**config.mk**
```make
export PLATFORM = asap7
export DESIGN_NAME = mips32_prog_loader
export DESIGN_NICKNAME = d
export VERILOG_FILES = /design/src/rtl/mips32_prog_loader.sv
export SDC_FILE = /design/constraint.sdc
export NUM_CORES = 1
export LEC_CHECK = 0
export BUFFER_PORTS_ARGS = -buffer_cell BUFx2_ASAP7_75t_R
export CORE_ASPECT_RATIO = 1.5
export CORE_MARGIN = 0.5
export CORE_UTILIZATION = 54
export CORNER = BC
export DETAILED_ROUTE_END_ITERATION = 8
export PLACE_DENSITY = 0.82
export SLEW_MARGIN = 40
export SYNTH_ARGS = -nofsm -noshare
export SYNTH_HDL_FRONTEND = slang
export SYNTH_SLANG_ARGS = --single-unit
```
**constraint.sdc**
```tcl
# times in ps, capacitances in fF
create_clock -name clk -period 255 [get_ports clk]
set_clock_uncertainty 20 [all_clocks]
set_input_delay 38.25 -clock clk [delete_from_list [all_inputs] [get_ports clk]]
set_output_delay 38.25 -clock clk [all_outputs]
set_load 1 [all_outputs]
```
**src/rtl/mips32_prog_loader.sv**
```systemverilog
// mips32_prog_loader
//
// Byte-stream program loader that drives the write side of the MIPS32
// instruction/data memory. It receives one framed program image over a
// valid/ready byte interface. It assembles big-endian 32-bit words, writes them
// to consecutive word addresses, and checks the frame checksum. If the checksum
// is good, it releases the core through cpu_run.
//
// Frame layout, in byte order:
//   ADDR_HI ADDR_LO CNT_HI CNT_LO {4*N payload bytes, MSB first} CHK
// The 8-bit sum of every byte, including CHK, must be 0x00.
//
// Ports
//   clk        single clock, all logic on the rising edge
//   rst_n      synchronous active-low reset
//   start      one-cycle pulse that aborts any frame and re-arms the loader
//   in_valid   byte source has data
//   in_data    stream byte
//   in_ready   loader accepts a byte this cycle (combinational, independent
//              of in_valid)
//   mem_we     one-cycle write strobe per assembled word
//   mem_addr   memory word address (ADDR_W bits)
//   mem_wdata  memory write data
//   busy       frame reception in progress (after the first header byte)
//   done       last frame loaded with a good checksum
//   error      last frame failed
//   err_code   00 none, 01 checksum, 10 timeout
//   cpu_run    processor release, high only while loaded successfully
//
// Parameters
//   ADDR_W       memory word-address width
//   TIMEOUT_CYC  inter-byte timeout in clocks
//
// Build option
//   LOADER_TIMEOUT_EN  When defined, the loader aborts a frame with
//                      err_code 10 after TIMEOUT_CYC idle clocks while busy.
//                      When undefined, the loader waits indefinitely.

module mips32_prog_loader #(
    parameter int ADDR_W      = 10,
    parameter int TIMEOUT_CYC = 65535
) (
    input  logic              clk,
    input  logic              rst_n,
    input  logic              start,
    input  logic              in_valid,
    input  logic [7:0]        in_data,
    output logic              in_ready,
    output logic              mem_we,
    output logic [ADDR_W-1:0] mem_addr,
    output logic [31:0]       mem_wdata,
    output logic              busy,
    output logic              done,
    output logic              error,
    output logic [1:0]        err_code,
    output logic              cpu_run
);

    typedef enum logic [2:0] {
        S_RESET,
        S_HDR,
        S_PAY,
        S_CHK,
        S_DONE,
        S_ERR
    } state_t;

    state_t            state;
    logic [1:0]        hdr_idx;
    logic [1:0]        byte_idx;
    logic [7:0]        addr_hi;
    logic [7:0]        addr_lo;
    logic [7:0]        cnt_hi;
    logic [7:0]        sum;
    logic [15:0]       words_left;
    logic [ADDR_W-1:0] addr;
    logic [23:0]       word_shift;

    logic              accept;
    logic [7:0]        sum_next;
    logic [15:0]       hdr_addr;
    logic [15:0]       hdr_count;
    logic              unused_ok;

`ifdef LOADER_TIMEOUT_EN
    logic [31:0]       idle_cnt;
`endif

    // A byte moves only in the receiving states. A start pulse blocks the
    // handshake, so the byte offered in the same cycle is never accepted.
    assign in_ready  = ((state == S_HDR) || (state == S_PAY) || (state == S_CHK)) && !start;
    assign accept    = in_valid && in_ready;
    assign sum_next  = sum + in_data;
    assign hdr_addr  = {addr_hi, addr_lo};
    assign hdr_count = {cnt_hi, in_data};

    // Header address bits above ADDR_W cannot reach the memory. They are
    // gathered here only so that they have a reader.
`ifdef LOADER_TIMEOUT_EN
    assign unused_ok = ^hdr_addr;
`else
    assign unused_ok = ^{hdr_addr, 32'(TIMEOUT_CYC)};
`endif

    // Loader FSM with registered outputs.
    // mem_we is set on the edge that accepts the fourth byte of a word, so the
    // write slot is exactly the following cycle. A start pulse arriving during
    // that slot cannot cancel the write, because the write is already on the
    // port.
    always_ff @(posedge clk) begin
        if (!rst_n) begin
            state      <= S_RESET;
            hdr_idx    <= 2'd0;
            byte_idx   <= 2'd0;
            addr_hi    <= 8'h00;
            addr_lo    <= 8'h00;
            cnt_hi     <= 8'h00;
            sum        <= 8'h00;
            words_left <= 16'd0;
            addr       <= '0;
            word_shift <= 24'd0;
            mem_we     <= 1'b0;
            mem_addr   <= '0;
            mem_wdata  <= 32'd0;
            busy       <= 1'b0;
            done       <= 1'b0;
            error      <= 1'b0;
            err_code   <= 2'b00;
            cpu_run    <= 1'b0;
`ifdef LOADER_TIMEOUT_EN
            idle_cnt   <= 32'd0;
`endif
        end else begin
            mem_we <= 1'b0;
            if (start) begin
                state    <= S_RESET;
                busy     <= 1'b0;
                done     <= 1'b0;
                error    <= 1'b0;
                err_code <= 2'b00;
                cpu_run  <= 1'b0;
            end else begin
                case (state)
                    S_RESET: begin
                        hdr_idx    <= 2'd0;
                        byte_idx   <= 2'd0;
                        sum        <= 8'h00;
                        words_left <= 16'd0;
                        busy       <= 1'b0;
                        done       <= 1'b0;
                        error      <= 1'b0;
                        err_code   <= 2'b00;
                        cpu_run    <= 1'b0;
`ifdef LOADER_TIMEOUT_EN
                        idle_cnt   <= 32'd0;
`endif
                        state      <= S_HDR;
                    end

                    S_HDR: begin
                        if (accept) begin
                            sum     <= sum_next;
                            busy    <= 1'b1;
                            hdr_idx <= hdr_idx + 2'd1;
                            case (hdr_idx)
                                2'd0: addr_hi <= in_data;
                                2'd1: addr_lo <= in_data;
                                2'd2: cnt_hi  <= in_data;
                                default: begin
                                    addr       <= hdr_addr[ADDR_W-1:0];
                                    words_left <= hdr_count;
                                    byte_idx   <= 2'd0;
                                    // An empty program carries only the checksum.
                                    state      <= (hdr_count == 16'd0) ? S_CHK : S_PAY;
                                end
                            endcase
                        end
                    end

                    S_PAY: begin
                        if (accept) begin
                            sum        <= sum_next;
                            word_shift <= {word_shift[15:0], in_data};
                            byte_idx   <= byte_idx + 2'd1;
                            if (byte_idx == 2'd3) begin
                                mem_we     <= 1'b1;
                                mem_addr   <= addr;
                                mem_wdata  <= {word_shift, in_data};
                                // Wrap past the top of memory is silent.
                                addr       <= addr + ADDR_W'(1);
                                words_left <= words_left - 16'd1;
                                if (words_left == 16'd1) begin
                                    state <= S_CHK;
                                end
                            end
                        end
                    end

                    S_CHK: begin
                        if (accept) begin
                            sum  <= sum_next;
                            busy <= 1'b0;
                            if (sum_next == 8'h00) begin
                                state   <= S_DONE;
                                done    <= 1'b1;
                                cpu_run <= 1'b1;
                            end else begin
                                state    <= S_ERR;
                                error    <= 1'b1;
                                err_code <= 2'b01;
                            end
                        end
                    end

                    S_DONE: state <= S_DONE;
                    S_ERR:  state <= S_ERR;
                    default: state <= S_RESET;
                endcase

`ifdef LOADER_TIMEOUT_EN
                // The idle counter runs only once the frame has begun. It
                // restarts on every accepted byte.
                if (busy && (state == S_HDR || state == S_PAY || state == S_CHK)) begin
                    if (accept) begin
                        idle_cnt <= 32'd0;
                    end else if (idle_cnt == 32'(TIMEOUT_CYC - 1)) begin
                        state    <= S_ERR;
                        busy     <= 1'b0;
                        error    <= 1'b1;
                        err_code <= 2'b10;
                        idle_cnt <= 32'd0;
                    end else begin
                        idle_cnt <= idle_cnt + 32'd1;
                    end
                end else begin
                    idle_cnt <= 32'd0;
                end
`endif
            end
        end
    end

endmodule
```
Word-level counts from Yosys, hierarchy flattened --
Index checks and enable logic that the tools add are counted. W data, S select, Z words.
Word-level totals: register bits after elaboration 131, input port bits 12
Operators by class: add/sub/neg operators 5, equal/unequal tests 18, mux-type cells 40, bitwise logic cells 4, reduce and logical (&&, ||, !) cells 33
Operator list (number):
- $mux W16 | 4
- $pmux W16 S3 | 1
- $mux W10 | 4
- $pmux W10 S2 | 1
- $mux W3 | 6
- $pmux W3 S6 | 1
- $reduce_and A3 Y1 | 6
- $reduce_and A6 Y1 | 3
- $eq A16 B1 Y1 const B | 1
- $logic_not A16 Y1 | 1
- $pmux W8 S2 | 1
- $reduce_and A4 Y1 | 4
- $sub A16 B1 Y16 const B | 1
- $mux W2 | 6
- $add A10 B1 Y10 const B | 1
- $ne A2 B2 Y1 const B | 5
- $mux W1 | 9
- $add A8 B8 Y8 | 1
- $logic_not A8 Y1 | 1
- $mux W8 | 1
- $ne A2 B1 Y1 const B | 4
- $pmux W2 S2 | 2
- $reduce_bool A2 Y1 | 4
- $eq A3 B2 Y1 const B | 2
- other kinds (19) | 30

Logic depth before layout (Yosys ltp) --
Gate-level depths: netlist (run 1).
depth in word-level cells 7, gate-level depth with buffers 11

Worst setup path after synthesis (run 1) --
OpenSTA, ideal clock, no wires.
kind input -> register, from input port in_data[0], to register cpu_run, library setup time 15.4 ps, arrival 235.3 ps, data required time 219.6 ps, slack -15.7 ps, stages 11, buffers on the path 1, cell sequence BUFx4f -> INVx2 -> NOR2x1 -> FAx1 -> INVx1 -> MAJx2 -> AO221x1 -> OA211x2 -> XNOR2x2 -> AND3x1 -> AO32x1
Between the ends: longest elaborated chain between the ends 4
RTL lines:
- start: declaration | line 47 | input logic [7:0] in_data,
- $add A8 B8 Y8 | line 93 | assign sum_next = sum + in_data;
- $logic_not A8 Y1 | line 203 | if (sum_next == 8'h00) begin
- $ne A2 B1 Y1 (no source line)
- $reduce_and A3 Y1 (no source line)
- end signal: assignment | line 129 | cpu_run <= 1'b0;
- end signal: assignment | line 141 | cpu_run <= 1'b0;
- end signal: assignment | line 206 | cpu_run <= 1'b1;
- end: declaration | line 56 | output logic cpu_run
Every way passes these cells. A chain may end at the register's enable or synchronous reset.

Worst setup path in the final report (run 1) --
from register sum[0], to register cpu_run
Between the ends: longest elaborated chain between the ends 4
RTL lines:
- start: declaration | line 74 | logic [7:0] sum;
- start signal: assignment | line 162 | sum <= sum_next;
- start signal: assignment | line 182 | sum <= sum_next;
- start signal: assignment | line 201 | sum <= sum_next;
- $add A8 B8 Y8 | line 93
- $logic_not A8 Y1 | line 203
- $ne A2 B1 Y1 (no source line)
- $reduce_and A3 Y1 (no source line)
Every way passes these cells.

==> results of run 1 <==
area by class of cell:
class / count / area [um2] / share of cell area
Multi-Input combinational cell: 456 / 48.14 / 0.4337
Clock inverter: 11 / 2.464 / 0.02220
Tie cell: 1 / 0.04374 / 0.0003941
Timing Repair Buffer: 118 / 9.696 / 0.08735
Clock buffer: 21 / 4.797 / 0.04322
Tap cell: 120 / 3.499 / 0.03152
Sequential cell: 129 / 37.62 / 0.3389
Inverter: 106 / 4.739 / 0.04269
per-layer routing:
metal / share of wire / wire length [um] / vias up
M3: 0.56 / 1063 / 461
M4: 0.080 / 151 / 79
M5: 0.038 / 73 / 0
M2: 0.32 / 609 / 3711
M6: 0 / 0 / 0
M1: - / - / 2718
M7: 0 / 0 / -
flip-flops by register name (all words and copies together) (netlist names), 2 cells and up:
signal / cells
addr: 10
addr_hi: 2
addr_lo: 8
byte_idx: 2
cnt_hi: 8
hdr_idx: 2
mem_addr: 10
mem_wdata: 32
state: 3
sum: 8
word_shift: 24
words_left: 16
cell usage in the layout, fill, tap and decap left out, types with 8 or more instances in the layout:
master                count
BUFx10_ASAP7_75t_R       16
OR3x1_ASAP7_75t_R        14
AO32x1_ASAP7_75t_R       16
AOI21x1_ASAP7_75t_R       8
AND2x2_ASAP7_75t_R       30
BUFx2_ASAP7_75t_R        71
AO21x1_ASAP7_75t_R       43
NAND2x1_ASAP7_75t_R      89
OA211x2_ASAP7_75t_R      97
OA21x2_ASAP7_75t_R       36
OAI21x1_ASAP7_75t_R      10
BUFx3_ASAP7_75t_R        40
INVx1_ASAP7_75t_R       104
DFFHQNx1_ASAP7_75t_R    129
XNOR2x2_ASAP7_75t_R      12
NOR2x1_ASAP7_75t_R       23
AND4x1_ASAP7_75t_R        9
AND3x1_ASAP7_75t_R       18
through the flow:
stage,area (um2),std cells,hold WS [ps],utilization
after floorplan,95.73,752,23.11,-
final,111.0,962,1.320,0.6344
after global routing,111.0,962,0.3175,0.6344
after detailed placement,102.6,917,27.25,0.5867
after CTS,110.7,959,0.2250,0.6327
after global placement,102.6,917,26.39,0.5867
repair_timing:
action / CTS / global route
hold buffers: 10 / 1
hold endpoints to repair: 26 / 3
endpoints found under the setup margin: 13 / 11
setup buffers: 0 / 2
gates resized for setup: 1 / 0
cloned: 0 / 0
pin swaps: 0 / 4
worst min-delay path: cells and delay by family:
family / cells / cell delay (ps)
AO/OA/AOI/OAI: 1 / 24
buffers and inverters: 2 / 30
how the worst max path moves through the flow:
stage                    to        from  slack, ps
floorplan           cpu_run  in_data[0]         -4
global placement    cpu_run  in_data[0]        -11
detailed placement  cpu_run  in_data[0]        -12
CTS                 cpu_run      sum[0]          5
global route        cpu_run      sum[0]         -3
finish              cpu_run      sum[0]          4
report_power, final:
| group | switching, mW | total, mW | internal, mW |
|---|---|---|---|
| clock | 0.383 | 0.956 | 0.573 |
| combinational | 0.105 | 0.198 | 0.0931 |
| sequential | 0.00881 | 0.785 | 0.776 |
logic make-up after synthesis:
group / share of synthesized area
DFF: 0.3940
other: 0.0004581
xor gates and xnor gates: 0.02687
buffers and inverters: 0.1026
adders and majority gates: 0.004886
and+or+nand+nor: 0.1938
AOI/OAI and AO/OA: 0.2774
==> results.json, run 1 <==
{
  "critical_path_peak_fanout": 3,
  "hold_violations": 0,
  "worst_r2r_path_depth": 9,
  "clk_root_buffer_cell": "BUFx4_ASAP7_75t_R",
  "rsz0062_at_grt": "yes",
  "drive_gt1_frac": 0.4133,
  "postSynthCellCount": 752,
  "hold_class": "input pin to flip-flop",
  "worstReg2RegStart": "sum[0]",
  "placement.setup.worst_slack_ps": -12.38,
  "tritoncts": "done",
  "yosys-top-cells-area": "DFFHQNx1_ASAP7_75t_R 39%, OA211x2_ASAP7_75t_R 12%, NAND2x1_ASAP7_75t_R 8.2%, INVx1_ASAP7_75t_R 4.8%, AO21x1_ASAP7_75t_R 3.9%",
  "globalRoutem2Util": 0.2329,
  "total_power_mw": 1.939,
  "cts.htree.levels": 4,
  "ys_seq_elements": 129,
  "max_cap_check_violation_count": 0,
  "drtPass1Iterations": 4,
  "top_usage_layer": "M3",
  "cp_cell_sequence": "NOR2x2 > FAx1 > INVx1 > MAJx2 > AO221x1 > OA211x2 > XNOR2x2 > AND3x1 > AO32x1",
  "worst_ir_drop_vdd_v": 0.01176,
  "yosys_warnings": 1,
  "fmax_mhz": 3977,
  "ioPinCount": 62,
  "startpoint_type": "flip-flop",
  "cellPowerDensity_mw_per_mm2": 17470,
  "drt-initial-drc-count": 308,
  "seq_area_frac_synth": 0.3940,
  "critical_path.reg2reg.endpoint": "cpu_run",
  "starting_density_of_the_core": 0.5457,
  "floorplan.core_area_um2": 175.0,
  "fillerInstances": 811,
  "crit_required_ps": 287,
  "worst_pin_slew_ps": 166.9,
  "route.vias.total": 6969,
  "critical_path.slowest_cell": "DFFHQNx1_ASAP7_75t_R",
  "synth.avg_cell_area_um2": 0.1270,
  "gp_routability_congestion": 0.5459,
  "die_width_um": 11.86,
  "residual_overflow_from_global_routing": 0,
  "gr-usage-m3": 0.2613,
  "grt_first_pass_wirelength_um": 3054,
  "mappedNetlistNets": 765,
  "hpwlAfterDp_um": 1365,
  "groute.usage.overall": 0.1155,
  "setup_total_negative_slack_ps": 0,
  "setup.reg_to_reg.worst_slack_ps": 4,
  "grt_max_degree": 97,
  "clkLatencyLatePin_ps": 63,
  "timing.critical_path.slowest_cell_delay_ps": 45,
  "hp-start": "in_data[5]",
  "detail_route.wirelength_um": 1898,
  "area_growth_pct": 16.25,
  "path_clk_slew_ps": 12,
  "leakage_nw": 78.07,
  "worst_slack_ps": 3.556,
  "grt_pass1_vias": 6537,
  "detail_route.vias_per_cell": 7.244,
  "clock_sinks": 129,
  "worst_path_dominant_cell_family": "compound AO/OA/AOI/OAI gates",
  "worst-path-stages": 9,
  "portBuffers": 60,
  "final_nets": 842,
  "deepest_clock_path_buffer_count": 2,
  "synth.most_common_cell": "DFFHQNx1_ASAP7_75t_R",
  "drt.antenna.violating_nets": 0,
  "setup-violations-final": 0,
  "synth.top_cells.by_count": "129 x DFFHQNx1_ASAP7_75t_R, 104 x INVx1_ASAP7_75t_R, 97 x OA211x2_ASAP7_75t_R",
  "arrival_ps": 283,
  "synth_async_sr_flop_share": 0,
  "m4_usage": 0.02153,
  "syn_area_um2": 95.48,
  "yosysTopAreaCellShare": 0.3940,
  "dominantRegCellSynth": "DFFHQNx1_ASAP7_75t_R",
  "finalWorstPathRequiredPeriod_ps": 251.4,
  "core.rowCount": 60,
  "post_synth_num_cell_types": 44,
  "outcome": "completed",
  "holdPathStages": 3,
  "post-synth-top-area-cell": "DFFHQNx1_ASAP7_75t_R",
  "timing.setup.critical_path_class": "flip-flop to flip-flop",
  "chipHeight_um": 17.29,
  "cts_inserted_buffers": 17,
  "fp.dieArea_um2": 205.0,
  "n_antenna_cell": 0,
  "finalMaxSlewViolations": 0,
  "end_kind": "flip-flop",
  "period_share": 0.9861,
  "critical_path_buf_inv_count": 1,
  "drt-wirelength-per-cell_um": 1.973,
  "drcViolationCount": 0,
  "worst_hold_path.endpoint": "word_shift[5]",
  "slew_headroom": 0.4784
}
Power figures use the tool's default switching activity.
==> inputs of run 2 (changes only) <==
--- a/config.mk
+++ b/config.mk
@@ -7,7 +7,7 @@
 export LEC_CHECK = 0
 export BUFFER_PORTS_ARGS = -buffer_cell BUFx2_ASAP7_75t_R
 export CORE_ASPECT_RATIO = 1.5
-export CORE_MARGIN = 0.5
+export CORE_MARGIN = 1
 export CORE_UTILIZATION = 54
 export CORNER = BC
 export DETAILED_ROUTE_END_ITERATION = 8
==> results.json, run 2 (synthesis results as in run 1) <==
{
  "rsz0062_at_grt": "yes",
  "drt.antenna.violating_nets": 0,
  "timing.critical_path.slowest_cell_delay_ps": 45,
  "critical_path_peak_fanout": 3,
  "chipHeight_um": 18.29,
  "routed_m4_length_um": 155,
  "seq_power_share": 0.393,
  "drcViolationCount": 0,
  "m2Wirelength_um": 637,
  "startpoint_type": "flip-flop",
  "drtPass1Iterations": 4,
  "detail_route.vias_per_cell": 7.194,
  "worst_pin_slew_ps": 102.2,
  "worst_ir_drop_vdd_v": 0.01253,
  "portBuffers": 60,
  "residual_overflow_from_global_routing": 0,
  "fmax_mhz": 3987,
  "hold_violations": 0,
  "total_power_mw": 1.996,
  "die_width_um": 12.86,
  "drt-initial-drc-count": 175,
  "ioPinCount": 62,
  "period_share": 0.9836,
  "slew_headroom": 0.6805,
  "mostFrequentLayoutCells": "129 x DFFHQNx1_ASAP7_75t_R, 104 x INVx1_ASAP7_75t_R, 97 x OA211x2_ASAP7_75t_R",
  "detail_route.wirelength_um": 1879,
  "top_regs": "mem_wdata: 32 flops, word_shift: 24 flops, words_left: 16 flops",
  "drive_gt1_frac": 0.4126,
  "fp.dieArea_um2": 235.1,
  "max_cap_check_violation_count": 0,
  "power.switching_fraction": 0.2460,
  "core.rowCount": 60,
  "timing.setup.critical_path_class": "flip-flop to flip-flop",
  "finalMaxSlewViolations": 0,
  "route.vias.total": 6913,
  "grt_max_degree": 110,
  "n_antenna_cell": 0,
  "setup_total_negative_slack_ps": 0,
  "finalWorstPathRequiredPeriod_ps": 250.8,
  "share_comb_of_total_power": 0.097,
  "power.clock.fraction": 0.510,
  "grt_pass1_vias": 6335,
  "area_growth_pct": 15.80,
  "clk_root_buffer_cell": "BUFx4_ASAP7_75t_R",
  "groute.usage.overall": 0.09572,
  "clock_sinks": 129,
  "setup-violations-final": 0,
  "final_nets": 841,
  "layout_commonest_cell": "DFFHQNx1_ASAP7_75t_R",
  "crit_required_ps": 289,
  "hpwlAfterDp_um": 1364,
  "end_kind": "flip-flop",
  "tritoncts": "done",
  "cts.htree.levels": 4,
  "starting_density_of_the_core": 0.5457,
  "clkLatencyLatePin_ps": 63,
  "leakage_nw": 77.98,
  "drt-wirelength-per-cell_um": 1.955,
  "max_flop_register": "mem_wdata",
  "m3_wirelength_um": 1041,
  "gp_routability_congestion": 0.5491,
  "grt_first_pass_wirelength_um": 2968,
  "deepest_clock_path_buffer_count": 2,
  "holdWs_ps": 2.827,
  "hold_class": "input pin to flip-flop",
  "intPower_mw": 1.505,
  "path_clk_slew_ps": 12,
  "cellPowerDensity_mw_per_mm2": 18050,
  "cts_inserted_buffers": 17,
  "power_switching_mw": 0.4908,
  "critical_path.slowest_cell": "DFFHQNx1_ASAP7_75t_R",
  "outcome": "completed",
  "cp_cell_sequence": "NOR2x2 > FAx1 > INVx1 > MAJx2 > AO221x1 > OA211x2 > XNOR2x2 > AND3x1 > AO32x1",
  "floorplan.core_area_um2": 175.0,
  "arrival_ps": 285,
  "largest_reg_flops": 32
}
-- run 2: cell count changes in the layout (fill, tap and decap cells not counted), sizes merged --
cell     delta
INV         +2
CKINVDC     -3
-- run 2: cell type report --
type                            count  area (um2)
Clock buffer                       22       5.351
Clock inverter                     10       1.735
Fill cell                         846       64.39
Inverter                          106       4.739
Multi-Input combinational cell    456       48.14
Sequential cell                   129       37.62
Tap cell                          120       3.499
Tie cell                            1     0.04374
Timing Repair Buffer              117       9.448
-- run 2: what timing repair did --
action | 4_1_cts | 5_1_grt
resized for setup | 0 | 1
setup buffers | 0 | 1
endpoints found under the setup margin | 0 | 15
hold buffers | 12 | 2
endpoints found under the hold margin | 30 | 4
-- run 2: final timing paths --
kind	startpoint	end	slack (ps)	depth (start not counted)
worst max-delay path	sum[0]	cpu_run	4	9
worst min-delay path	in_data[0]	addr_lo[0]	3	3
worst max register to register	sum[0]	cpu_run	4	9
worst min register to register	byte_idx[1]	byte_idx[1]	27	2
-- run 2: layer usage --
layer	vias to the layer above	GRT usage	share of wire
M4	48	0.02198	0.082
M6	0	0	0
M2	3744	0.1957	0.34
M7	-	0	0
M3	405	0.2172	0.55
M1	2716	-	-
M5	0	0.02573	0.023
-- run 2: power groups by stage --
| stage | Combinational (mW) | Clock [mW] | Sequential, mW |
|---|---|---|---|
| after floorplan | 0.159 | 0 | 0.808 |
| after global routing | 0.200 | 1.04 | 0.784 |
| after CTS | 0.190 | 1.02 | 0.784 |
| after global placement | 0.183 | 0 | 0.808 |
| final | 0.194 | 1.02 | 0.784 |
| after detailed placement | 0.186 | 0 | 0.808 |
-- run 2: per-stage QoR --
step	instances	setup slack [ps]	utilization	cell area (um2)
2_1_floorplan	752	-3.596	-	95.73
3_3_place_gp	914	-11.21	0.5848	102.3
3_5_place_dp	914	-14.32	0.5848	102.3
4_1_cts	958	1.019	0.6303	110.3
5_1_grt	961	-0.3297	0.6320	110.6
6_report	961	4.170	0.6320	110.6
-- run 2: critical path, delay by kind of cell, from the launching register on --
kind / cells / cell delay [ps]
AO/OA/AOI/OAI: 3 / 65
AND/OR/NAND/NOR: 2 / 33
buffers and inverters: 1 / 10
flip-flops: 1 / 45
XOR/XNOR: 1 / 23
adder cells (fa/ha/maj): 2 / 45
==> inputs of run 3 (changes only) <==
--- a/config.mk
+++ b/config.mk
@@ -5,6 +5,7 @@
 export SDC_FILE = /design/constraint.sdc
 export NUM_CORES = 1
 export LEC_CHECK = 0
+export ABC_AREA = 1
 export BUFFER_PORTS_ARGS = -buffer_cell BUFx2_ASAP7_75t_R
 export CORE_ASPECT_RATIO = 1.5
 export CORE_MARGIN = 1
==> results.json, run 3 <==
{
  "outcome": "completed",
  "clk_root_buffer_cell": "BUFx4_ASAP7_75t_R",
  "post-synth-top-area-cell": "DFFHQNx1_ASAP7_75t_R",
  "yosys-top-cells-area": "DFFHQNx1_ASAP7_75t_R 38%, OA21x2_ASAP7_75t_R 16%, NAND2x1_ASAP7_75t_R 5.7%, INVx1_ASAP7_75t_R 5.6%, NOR2x1_ASAP7_75t_R 4.7%",
  "die_width_um": 13.01,
  "regArea_um2": 37.63,
  "power_switching_mw": 1.066,
  "ys_seq_elements": 129,
  "floorplan.core_area_um2": 177.6,
  "ioPinCount": 62,
  "drt-wirelength-per-cell_um": 1.870,
  "drtPass1Iterations": 4,
  "mappedNetlistNets": 812,
  "area_growth_pct": 17.19,
  "mostFrequentLayoutCells": "158 x OA21x2_ASAP7_75t_R, 128 x DFFHQNx1_ASAP7_75t_R, 124 x INVx1_ASAP7_75t_R",
  "cts.htree.levels": 4,
  "setup-violations-final": 0,
  "intPower_mw": 2.053,
  "m2Wirelength_um": 647,
  "fmax_mhz": 4045,
  "slew_headroom": 0.7765,
  "postLayoutCoreUtil": 0.6482,
  "detailed_place.area_um2": 106.3,
  "portBuffers": 60,
  "seq_area_frac_synth": 0.3830,
  "finalWorstPathRequiredPeriod_ps": 247.2,
  "clkLatencyLatePin_ps": 62,
  "cellPowerDensity_mw_per_mm2": 27090,
  "routed_m4_length_um": 168,
  "core.rowCount": 60,
  "synth.avg_cell_area_um2": 0.1229,
  "drt-initial-drc-count": 126,
  "detail_route.wirelength_um": 1909,
  "gp_routability_congestion": 0.5768,
  "drcViolationCount": 0,
  "end_kind": "flip-flop",
  "residual_overflow_from_global_routing": 0,
  "n_antenna_cell": 0,
  "postSynthCellCount": 799,
  "finalInstanceArea_um2": 115.1,
  "crit_required_ps": 286,
  "leakage_nw": 80.33,
  "highest-signal-layer": "M5",
  "chipHeight_um": 18.52,
  "startpoint_type": "flip-flop",
  "hpwlAfterDp_um": 1359,
  "groute.usage.overall": 0.09847,
  "worst_pin_slew_ps": 71.52,
  "placed_cells_incl_taps": 969,
  "max_cap_check_violation_count": 0,
  "starting_density_of_the_core": 0.5531,
  "fillerInstances": 864,
  "fp.dieArea_um2": 241.0,
  "share_comb_of_total_power": 0.368,
  "grt_pass1_vias": 6443,
  "deepest_clock_path_buffer_count": 2,
  "worst_ir_drop_vdd_v": 0.01323,
  "hold_violations": 0,
  "seq_power_share": 0.298,
  "total_power_mw": 3.118,
  "dominantRegCellSynth": "DFFHQNx1_ASAP7_75t_R",
  "period_share": 0.9695,
  "power.clock.fraction": 0.334,
  "yosys_warnings": 1,
  "yosysTopAreaCellShare": 0.3830,
  "multi_input_gate_area_um2": 50.83,
  "final_nets": 902,
  "largest_reg_flops": 32,
  "detail_route.vias_per_cell": 6.679,
  "top_regs": "mem_wdata: 32 flops, word_shift: 24 flops, words_left: 16 flops",
  "clock_sinks": 129,
  "power.switching_fraction": 0.3418,
  "layoutNonFillerInstCount": 1021,
  "layout_commonest_cell": "OA21x2_ASAP7_75t_R",
  "arrival_ps": 278,
  "synth_async_sr_flop_share": 0,
  "drive_gt1_frac": 0.4351,
  "timing.setup.critical_path_class": "flip-flop to flip-flop",
  "finalMaxSlewViolations": 0,
  "hold_class": "input pin to flip-flop",
  "post_synth_num_cell_types": 33,
  "drt.antenna.violating_nets": 0,
  "critical_path_peak_fanout": 15,
  "route.vias.total": 6819,
  "cts_inserted_buffers": 17,
  "max_flop_register": "mem_wdata",
  "m3_wirelength_um": 1056,
  "path_clk_slew_ps": 13,
  "rsz0062_at_grt": "no",
  "grt_max_degree": 43,
  "synth.most_common_cell": "OA21x2_ASAP7_75t_R",
  "syn_area_um2": 98.23,
  "tritoncts": "done",
  "synth.top_cells.by_count": "158 x OA21x2_ASAP7_75t_R, 129 x DFFHQNx1_ASAP7_75t_R, 125 x INVx1_ASAP7_75t_R",
  "grt_first_pass_wirelength_um": 3065,
  "setup_total_negative_slack_ps": 0
}
## run 3: cell count changes after synthesis, moves of 21 or more
| cell | delta |
|---|---|
| AOI21x1_ASAP7_75t_R | +30 |
| INVx1_ASAP7_75t_R | +21 |
| NAND2x1_ASAP7_75t_R | -26 |
| NOR2x1_ASAP7_75t_R | +29 |
| OA211x2_ASAP7_75t_R | -77 |
| OA21x2_ASAP7_75t_R | +122 |
## run 3: worst paths after layout
check / startpoint / end / slack [ps] / depth (start not counted)
setup / recovery: state[1] / words_left[11] / 8 / 9
hold reg to reg: err_code[0] / err_code[0] / 20 / 1
hold / removal: in_data[4] / mem_wdata[4] / 2 / 3
setup reg to reg: state[1] / words_left[11] / 8 / 9
## run 3: cell type report
cell class / count / area share
Sequential cell: 129 / 0.3269
Tap cell: 120 / 0.03040
Clock buffer: 23 / 0.05029
Inverter: 133 / 0.05168
Multi-Input combinational cell: 487 / 0.4415
Clock inverter: 8 / 0.01254
Timing Repair Buffer: 120 / 0.08626
Tie cell: 1 / 0.0003800
## run 3: power groups by stage
stage	clock network [mW]	logic, mW	registers [mW]
6_report	1.04	1.15	0.928
2_1_floorplan	0	0.971	0.949
3_5_place_dp	0	1.12	0.953
4_1_cts	1.04	1.14	0.929
5_1_grt	1.07	1.19	0.931
3_3_place_gp	0	1.12	0.953
## run 3: cell families after synthesis
group / after synthesis / synth area share
simple gates: 168 / 0.1581
buf+inv: 182 / 0.09915
fa+ha+maj: 1 / 0.002078
flops: 129 / 0.3830
xor+xnor: 21 / 0.03429
other cells: 1 / 0.0004453
compound gates: 297 / 0.3230
## run 3: through the flow
| step | hold slack, ps | worst slack [ps] |
|---|---|---|
| after CTS | 0.9525 | 4.438 |
| after floorplan | 15.23 | 1.550 |
| final | 1.597 | 7.780 |
| after global placement | 19.27 | 6.956 |
| after detailed placement | 19.37 | 3.299 |
| after global routing | 0.4654 | 0.5201 |
## run 3: per-layer routing
metal	track usage	up-vias
M1	-	2773
M2	0.2032	3677
M3	0.2243	323
M4	0.02654	46
M5	0.01943	0
M6	0	0
M7	0	-
## run 3: timing repair
item,CTS,global route
endpoints found under the hold margin,30,1
setup buffers,0,2
hold buffers,18,1
resized for setup,0,2
endpoints found under the setup margin,0,9
## run 3: critical path, stage by stage (launching register included)
cell                  delay, ps
DFFHQNx1_ASAP7_75t_R         46
INVx2_ASAP7_75t_R            18
AND3x1_ASAP7_75t_R           31
INVx2_ASAP7_75t_R            15
OA21x2_ASAP7_75t_R           28
NAND3x2_ASAP7_75t_R          14
NOR2x2_ASAP7_75t_R           13
BUFx6f_ASAP7_75t_R           21
OA21x2_ASAP7_75t_R           18
AOI21x1_ASAP7_75t_R           8
